File: config.mk
export PLATFORM = ihp-sg13g2
export DESIGN_NAME = alu_issue_decoder
export DESIGN_NICKNAME = d
export VERILOG_FILES = /design/src/rtl/alu_issue_decoder.sv
export SDC_FILE = /design/constraint.sdc
export NUM_CORES = 1
export LEC_CHECK = 0
export BUFFER_PORTS_ARGS = -buffer_cell sg13g2_buf_2
export CORE_UTILIZATION = 45
export DETAILED_ROUTE_END_ITERATION = 8
export PLACE_DENSITY = 0.7
export SYNTH_ARGS = -nofsm -noshare
export SYNTH_HDL_FRONTEND = slang
export SYNTH_SLANG_ARGS = --single-unit
File: constraint.sdc
create_clock -name clk -period 4.17 [get_ports clk]
set_clock_uncertainty 0.05 [all_clocks]
set_input_delay 0.417 -clock clk [delete_from_list [all_inputs] [get_ports clk]]
set_output_delay 0.417 -clock clk [all_outputs]
set_load 0.02 [all_outputs]
File: src/rtl/alu_issue_decoder.sv
// RV32 ALU issue decoder: decodes an instruction into an ALU control code plus operands
// and hands it downstream through a two-entry skid buffer.
module alu_issue_decoder (
  input  logic        clk,
  input  logic        reset,
  input  logic        in_valid,
  output logic        in_ready,
  input  logic [31:0] instr,
  input  logic [31:0] pc,
  input  logic [31:0] rs1_data,
  input  logic [31:0] rs2_data,
  output logic        out_valid,
  input  logic        out_ready,
  output logic [5:0]  alu_control,
  output logic [31:0] operand1,
  output logic [31:0] operand2,
  output logic        illegal,
  output logic [15:0] issue_count
);

  typedef enum logic [6:0] {
    OPC_OP     = 7'b0110011,
    OPC_OP_IMM = 7'b0010011,
    OPC_BRANCH = 7'b1100011,
    OPC_LUI    = 7'b0110111,
    OPC_AUIPC  = 7'b0010111
  } opcode_e;

  typedef struct packed {
    logic        illegal;
    logic [5:0]  ctrl;
    logic [31:0] op1;
    logic [31:0] op2;
  } entry_t;

  logic [6:0]  opcode;
  logic [2:0]  funct3;
  logic [6:0]  funct7;
  logic [31:0] imm_i;
  logic [31:0] imm_u;
  logic [31:0] shamt;
  logic [4:0]  unused_rd;

  assign opcode    = instr[6:0];
  assign funct3    = instr[14:12];
  assign funct7    = instr[31:25];
  assign imm_i     = {{20{instr[31]}}, instr[31:20]};
  assign imm_u     = {instr[31:12], 12'b0};
  assign shamt     = {27'b0, instr[24:20]};
  assign unused_rd = instr[11:7];

  logic        dec_ok;
  logic [5:0]  dec_ctrl;
  logic [31:0] dec_op1;
  logic [31:0] dec_op2;
  entry_t      dec;

  always_comb begin
    dec_ok   = 1'b0;
    dec_ctrl = 6'b111111;
    dec_op1  = 32'd0;
    dec_op2  = 32'd0;
    case (opcode)
      OPC_OP: begin
        dec_op1 = rs1_data;
        dec_op2 = rs2_data;
        case (funct7)
          7'b0000000: begin
            dec_ok = 1'b1;
            case (funct3)
              3'b000:  dec_ctrl = 6'b000010;
              3'b001:  dec_ctrl = 6'b000011;
              3'b100:  dec_ctrl = 6'b000101;
              3'b101:  dec_ctrl = 6'b000100;
              3'b110:  dec_ctrl = 6'b000001;
              3'b111:  dec_ctrl = 6'b000000;
              default: dec_ok   = 1'b0;
            endcase
          end
          7'b0100000: begin
            dec_ok = 1'b1;
            case (funct3)
              3'b000:  dec_ctrl = 6'b000110;
              3'b101:  dec_ctrl = 6'b000111;
              default: dec_ok   = 1'b0;
            endcase
          end
          7'b0000001: begin
            dec_ok   = 1'b1;
            dec_ctrl = {3'b010, funct3};
          end
          7'b0000101: begin
            dec_ok = 1'b1;
            case (funct3)
              3'b100:  dec_ctrl = 6'b100000;
              3'b101:  dec_ctrl = 6'b100010;
              3'b110:  dec_ctrl = 6'b100001;
              3'b111:  dec_ctrl = 6'b100011;
              default: dec_ok   = 1'b0;
            endcase
          end
          default: dec_ok = 1'b0;
        endcase
      end
      OPC_OP_IMM: begin
        dec_op1 = rs1_data;
        dec_op2 = imm_i;
        dec_ok  = 1'b1;
        case (funct3)
          3'b000: dec_ctrl = 6'b000010;
          3'b100: dec_ctrl = 6'b000101;
          3'b110: dec_ctrl = 6'b000001;
          3'b111: dec_ctrl = 6'b000000;
          3'b001: begin
            dec_op2  = shamt;
            dec_ctrl = 6'b000011;
            dec_ok   = (funct7 == 7'b0000000);
          end
          3'b101: begin
            dec_op2 = shamt;
            if (funct7 == 7'b0000000)      dec_ctrl = 6'b000100;
            else if (funct7 == 7'b0100000) dec_ctrl = 6'b000111;
            else                           dec_ok   = 1'b0;
          end
          default: dec_ok = 1'b0;
        endcase
      end
      OPC_BRANCH: begin
        dec_op1 = rs1_data;
        dec_op2 = rs2_data;
        dec_ok  = 1'b1;
        case (funct3)
          3'b000:  dec_ctrl = 6'b001000;
          3'b001:  dec_ctrl = 6'b001001;
          3'b100:  dec_ctrl = 6'b001010;
          3'b101:  dec_ctrl = 6'b001011;
          3'b110:  dec_ctrl = 6'b001100;
          3'b111:  dec_ctrl = 6'b001101;
          default: dec_ok   = 1'b0;
        endcase
      end
      OPC_LUI: begin
        dec_ok   = 1'b1;
        dec_ctrl = 6'b000010;
        dec_op2  = imm_u;
      end
      OPC_AUIPC: begin
        dec_ok   = 1'b1;
        dec_ctrl = 6'b000010;
        dec_op1  = pc;
        dec_op2  = imm_u;
      end
      default: dec_ok = 1'b0;
    endcase
    // Illegal words still flow downstream, but with a fixed code and zeroed operands
    if (!dec_ok) begin
      dec_ctrl = 6'b111111;
      dec_op1  = 32'd0;
      dec_op2  = 32'd0;
    end
  end

  assign dec = '{illegal: !dec_ok, ctrl: dec_ctrl, op1: dec_op1, op2: dec_op2};

  entry_t main_q;
  entry_t skid_q;
  logic   main_valid;
  logic   skid_valid;
  logic   in_xfer;
  logic   out_xfer;

  assign in_xfer  = in_valid && in_ready;
  assign out_xfer = main_valid && out_ready;

  always_ff @(posedge clk) begin
    if (!reset) begin
      main_q      <= '0;
      skid_q      <= '0;
      main_valid  <= 1'b0;
      skid_valid  <= 1'b0;
      in_ready    <= 1'b0;
      issue_count <= 16'd0;
    end else begin
      if (out_xfer) issue_count <= issue_count + 16'd1;
      // Main slot is free this edge: refill from skid first to preserve order
      if (!main_valid || out_ready) begin
        in_ready <= 1'b1;
        if (skid_valid) begin
          main_q     <= skid_q;
          main_valid <= 1'b1;
          skid_valid <= 1'b0;
        end else if (in_xfer) begin
          main_q     <= dec;
          main_valid <= 1'b1;
        end else begin
          main_valid <= 1'b0;
        end
      end else if (in_xfer) begin
        skid_q     <= dec;
        skid_valid <= 1'b1;
        in_ready   <= 1'b0;
      end else begin
        in_ready <= !skid_valid;
      end
    end
  end

  assign out_valid   = main_valid;
  assign alu_control = main_q.ctrl;
  assign operand1    = main_q.op1;
  assign operand2    = main_q.op2;
  assign illegal     = main_q.illegal;

endmodule

== Word-level counts from Yosys, hierarchy flattened ==
Index checks and enable logic that the tools add are counted.

* Bits in registers: 161
* Logic and storage cells: 77
* Output and inout bits: 89
* Bits of input ports: 132

* Reduce and logical (&&, ||, !) cells: 20
* Add/subtract/negate cells: 1
* Mux-type cells: 29
* Equality and inequality tests: 13
* Bitwise logic cells: 2

{| class="wikitable"
|+ Operator list
! kind !! number
|-
| 2-to-1 mux 71 bit || 2
|-
| case mux 6 bit (6 select lines) || 3
|-
| 2-to-1 mux 32 bit || 3
|-
| case mux 32 bit (3 select lines) || 1
|-
| case mux 32 bit (2 select lines) || 1
|-
| case mux 6 bit (4 select lines) || 2
|-
| == test 7 x 6 -> 1 bit, second input constant || 3
|-
| case mux 5 bit (4 select lines) || 1
|-
| 2-to-1 mux 6 bit || 3
|-
| adder 16 x 1 -> 16 bit, second input constant || 1
|-
| == test 7 x 5 -> 1 bit, second input constant || 2
|-
| == test 3 bit, second input constant || 4
|-
| case mux 6 bit (2 select lines) || 1
|-
| OR reduction 2 bit || 5
|-
| 2-to-1 mux 1 bit || 9
|-
| case mux 1 bit (4 select lines) || 2
|-
| OR reduction 4 bit || 2
|-
| == test 7 x 1 -> 1 bit, second input constant || 1
|-
| == test 7 x 3 -> 1 bit, second input constant || 1
|-
| == test 7 bit, second input constant || 1
|-
| logical NOT 7 bit || 1
|-
| OR reduction 6 bit || 1
|-
| AND reduction 2 bit || 2
|-
| == test 3 x 1 -> 1 bit, second input constant || 1
|-
| other kinds (8) || 12
|}

== Depth between registers and ports, before layout ==
* Depth in word-level cells: 8
* Gate-level depth with buffers: 10
* Mapped depth without buffers: 6

== Worst setup path after synthesis ==
No wires, ideal clock.

* Path kind: input to register
* Start point: input instr[28]
* End point: register main_q, in the netlist operand2[7]
* Required time: 3,996 ps
* Arrival time: 1,472 ps
* Cell stages on the path: 10
* Slack: 2,524 ps
* Buffers on the path: 4
* Library setup time: 124 ps
* Cells stage by stage: or4_1 buf_4 o21ai_1 a21o_1 a221oi_1 buf_4 buf_8 buf_4 or3_1 a21oi_1

* Word-level cells in the longest chain between the ends: 8
* Elaborated cells between the ends (all ways): 12

{| class="wikitable"
|+ Ends and longest elaborated chain
! what !! line !! source
|-
| start: declaration || 8 || <nowiki>input logic [31:0] instr,</nowiki>
|-
| == test 7 x 6 -> 1 bit || 67, 122 ||
|-
| 2-to-1 mux 1 bit || 122 || <nowiki>else if (funct7 == 7'b0100000) dec_ctrl = 6'b000111;</nowiki>
|-
| 2-to-1 mux 1 bit || 121 || <nowiki>if (funct7 == 7'b0000000) dec_ctrl = 6'b000100;</nowiki>
|-
| case mux 1 bit (3 select lines) || 109 || <nowiki>case (funct3)</nowiki>
|-
| case mux 1 bit (4 select lines) * || 63 || <nowiki>case (opcode)</nowiki>
|-
| 2-to-1 mux 32 bit * || 156 || <nowiki>if (!dec_ok) begin</nowiki>
|-
| 2-to-1 mux 71 bit * || 192 || <nowiki>end else if (in_xfer) begin</nowiki>
|-
| 2-to-1 mux 71 bit * || 188 || <nowiki>if (skid_valid) begin</nowiki>
|-
| end signal: assignment || 189 || <nowiki>main_q <= skid_q;</nowiki>
|-
| end: declaration || 165 || <nowiki>entry_t main_q;</nowiki>
|}

Mark *: on every way between the ends. The rest lies on a longest branch, timed or not. The select of a mux whose other input is x is not followed.
A chain may end at the register's enable or synchronous reset.

== Final worst setup path ==
* Start point: input instr[12]
* End point: register skid_q[42] (netlist name)

* Word-level cells in the longest chain between the ends: 6
* Elaborated cells between the ends (all ways): 17

{| class="wikitable"
|+ Ends and longest elaborated chain
! what !! line !! source
|-
| == test 3 bit, or another cell as far along || n/a ||
|-
| OR reduction 6 bit (no source line), or another cell as far along || n/a ||
|-
| 2-to-1 mux 1 bit (on tied branches) || n/a ||
|-
| case mux 1 bit (4 select lines) || 67 || <nowiki>case (funct7)</nowiki>
|-
| case mux 1 bit (4 select lines) * || 63 ||
|-
| 2-to-1 mux 32 bit * || 156 ||
|-
| end signal: assignment || 178 || <nowiki>skid_q <= '0;</nowiki>
|-
| end signal: assignment || 199 || <nowiki>skid_q <= dec;</nowiki>
|-
| end: declaration || 166 || <nowiki>entry_t skid_q;</nowiki>
|}

Mark *: on every way between the ends. The rest lies on a longest branch, timed or not.

==> impl_metrics.json <==
{
  "grt_pass1_wl_um": 57900,
  "critPathKind": "in -> reg",
  "slew_headroom_pct": 66.5,
  "vias": 8528,
  "yosysMostFrequentCell": "a21oi_1",
  "setup_viol": 0,
  "root_buffer": "buf_8",
  "grt_setup_unrepaired": "no",
  "grt_use_metal3_pct": 15.5,
  "post_synth.cell_area_avg_um2": 16.1,
  "dpl.hpwl_um": 30000,
  "clock_sinks": 161,
  "yosysTopAreaCell": "dfrbpq_1",
  "firstDrtPassIters": 4,
  "syn_inst": 1019,
  "clockBufferDepth": 3,
  "dr.first_iter.drc_count": 514,
  "cts_setup_buffers": 0,
  "use_metal4_pct": 0,
  "overflow": 0,
  "via_per_inst": 5.79,
  "fin_crit_sh_pct": 55.0,
  "violations": "fanout limit",
  "busiest_layer": "Metal2",
  "floorplan.initialDensity_pct": 45.6,
  "synth-seq-area-share_pct": 48.1,
  "worstSkewPairLatency_ns": 0.37,
  "crit_top_cell": "buf_1",
  "powerDensity_nw_per_um2": 194,
  "rr_startpoint": "skid_valid$_SDFFE_PP0P_",
  "slew_viol_final": 0,
  "drv_cap": 0,
  "cts_hold_buf": 0,
  "synth-seq-cells": 161,
  "crit_chain": "buf_2, buf_1, xor2_1, a22oi_1, or3_1, a221oi_1, buf_4, buf_1, buf_1, buf_1, or3_1, a21oi_1",
  "ys_top_cells_by_count": "a21oi_1 (223), dfrbpq_1 (161), or3_1 (94)",
  "place_congestion": 0.572,
  "grt_pass1_vias": 8747,
  "tapCellCount": 0,
  "wl_per_cell_um": 25.5,
  "synth_ff_type": "dfrbpq_1",
  "min_from": "reset",
  "cts.clk_slew.worst_paths_ns": 0.02,
  "yosysUniqueCellTypes": 35,
  "crit_buf_inv": 6,
  "period_minus_slack_ns": 2.29,
  "synth_area_leaders": "dfrbpq_1 (48%), a21oi_1 (12%), or3_1 (7.3%)",
  "hold_end": "alu_control[4]$_SDFFE_PN0P_",
  "endpoint_kind": "flop",
  "fp.dieH_um": 226,
  "pin_count": 221,
  "fin_nets": 1605,
  "antenna_cells": 0,
  "worstPathArrival_ns": 2.49,
  "placementRows": 50,
  "r2r_slack_ns": 2.38,
  "postRouteAntennaNets": 0,
  "cts_tree": "built",
  "grt_max_degree": 17,
  "synth_top_area_share_pct": 48.1,
  "drv_fanout": 1,
  "ys.warnings.count": 1,
  "timing.final.hold_violations": 0,
  "cp_slowest_cell": "a221oi_1",
  "startpoint_type": "input port",
  "setup-tns-final_ns": 0,
  "path_delay_family": "buffers and inverters",
  "portBuffers": 215,
  "min_path_type": "in -> reg",
  "worstHoldPathCells": 3,
  "critical_path.max_stage_delay_ns": 0.43,
  "status": "complete, but fails checks",
  "cts_buffers": 49,
  "cts_max_level": 5,
  "peakVddDrop_mv": 3.28,
  "cts_resized": 0,
  "layout-drive-gt1-share_pct": 21.2,
  "reg2reg_depth": 8,
  "worstReg2RegEnd": "operand2[22]$_SDFFE_PN0P_",
  "fmax_ghz": 0.436,
  "metal2_usage_pct": 23.8,
  "wl_um": 37500,
  "core_um2": 36000,
  "die_w_um": 226,
  "utilization_pct": 58.4,
  "die-area_um2": 51100,
  "drcViolationCount": 0,
  "antenna_found_initial": 0,
  "required_ns": 4.36,
  "crit_fanout": 8,
  "worst_slew_pin_slew_ns": 0.839,
  "cellLeakagePower_uw": 1.05,
  "grt_use_total_pct": 9.63,
  "syn_to_final_growth_pct": 28.1,
  "syn_area_um2": 16400
}
==> layout make-up <==
| cell class | count | area [um2] |
|---|---|---|
| inverters | 6 | 32.7 |
| flip-flops and latches | 161 | 7890 |
| tie cells | 161 | 1170 |
| fillers | 1960 | 15000 |
| repair buffers | 355 | 2970 |
| multi-input cells | 739 | 7460 |
| clock buffers | 49 | 1500 |
| clock inverters | 1 | 5.44 |
==> stage by stage <==
step	instance area (um2)	hold slack, ns	worst slack, ns	instances	power [uW]
after floorplan	17600	0.224	2.52	1179	2310
after global placement	19500	0.232	1.51	1422	2430
after detailed placement	19500	0.238	1.51	1422	2430
after CTS	21000	0.207	1.88	1472	4090
after global routing	21000	0.202	1.75	1472	4190
final	21000	0.226	1.88	1472	4070
==> flip-flops by register name, summed over array words and instances, names as in the netlist <==
register and flops:
skid_valid 1, in_ready 1, skid_q 71, illegal 1, operand1 32, operand2 32, alu_control 6, out_valid 1
issue_count 16
==> layout by cell type (no fill, tap or decap), types with 7 or more instances in the layout <==
cell type  synthesis  routed
buf_8              6      33
a22oi_1           67      67
buf_1             75     139
tiehi              1     161
a21oi_2           22      22
or3_1             94      94
nor3_1            11      11
nand3_1           11      11
buf_16             0      16
nand2b_2          19      19
inv_1              6       7
nand2b_1          29      29
xnor2_1            8       8
a21oi_1          223     223
and2_1             8       8
xor2_1             9       9
nand2_1           81      81
o21ai_1           83      83
buf_2             20     215
dfrbpq_1         161     161
nor2_1            27      27
==> worst max-delay path by stage <==
stage,endpoint,cells after the start,slack (ns),from
2_1_floorplan,operand2[7]$_SDFFE_PN0P_,10,2.52,instr[28]
3_3_place_gp,skid_q[40]$_SDFFE_PN0P_,12,1.51,instr[12]
3_5_place_dp,skid_q[42]$_SDFFE_PN0P_,12,1.51,instr[12]
4_1_cts,skid_q[42]$_SDFFE_PN0P_,12,1.88,instr[12]
5_1_grt,skid_q[42]$_SDFFE_PN0P_,12,1.75,instr[12]
6_report,skid_q[42]$_SDFFE_PN0P_,12,1.88,instr[12]
==> report_power, final <==
| part | internal (uW) | switching, uW |
|---|---|---|
| registers | 2150 | 16.5 |
| logic | 93.3 | 157 |
| clock network | 1140 | 516 |
==> worst min-delay path, delay by kind of cell <==
| family | cells | cell delay, ns |
|---|---|---|
| compound gates | 1 | 0.04 |
| buf+inv | 1 | 0.10 |
| simple gates | 1 | 0.05 |
==> cell families (layout without fill, tap and decap cells) <==
logic type                count (synthesis)  in the layout  share of synthesized area, %
other                                     1            161                        0.0442
DFF                                     161            161                          48.1
muxes                                     1              1                         0.111
xor gates and xnor gates                 17             17                          1.50
and+or+nand+nor                         316            316                          19.7
buffers and inverters                   118            411                          6.46
AOI/OAI and AO/OA                       405            405                          24.1
==> layer usage <==
layer / vias up / wire length [um]
Metal5: - / 0
Metal2: 3877 / 19900
Metal4: 0 / 697
Metal3: 134 / 16900
Metal1: 4517 / -
No activity file was read; power rests on OpenSTA's default activity.
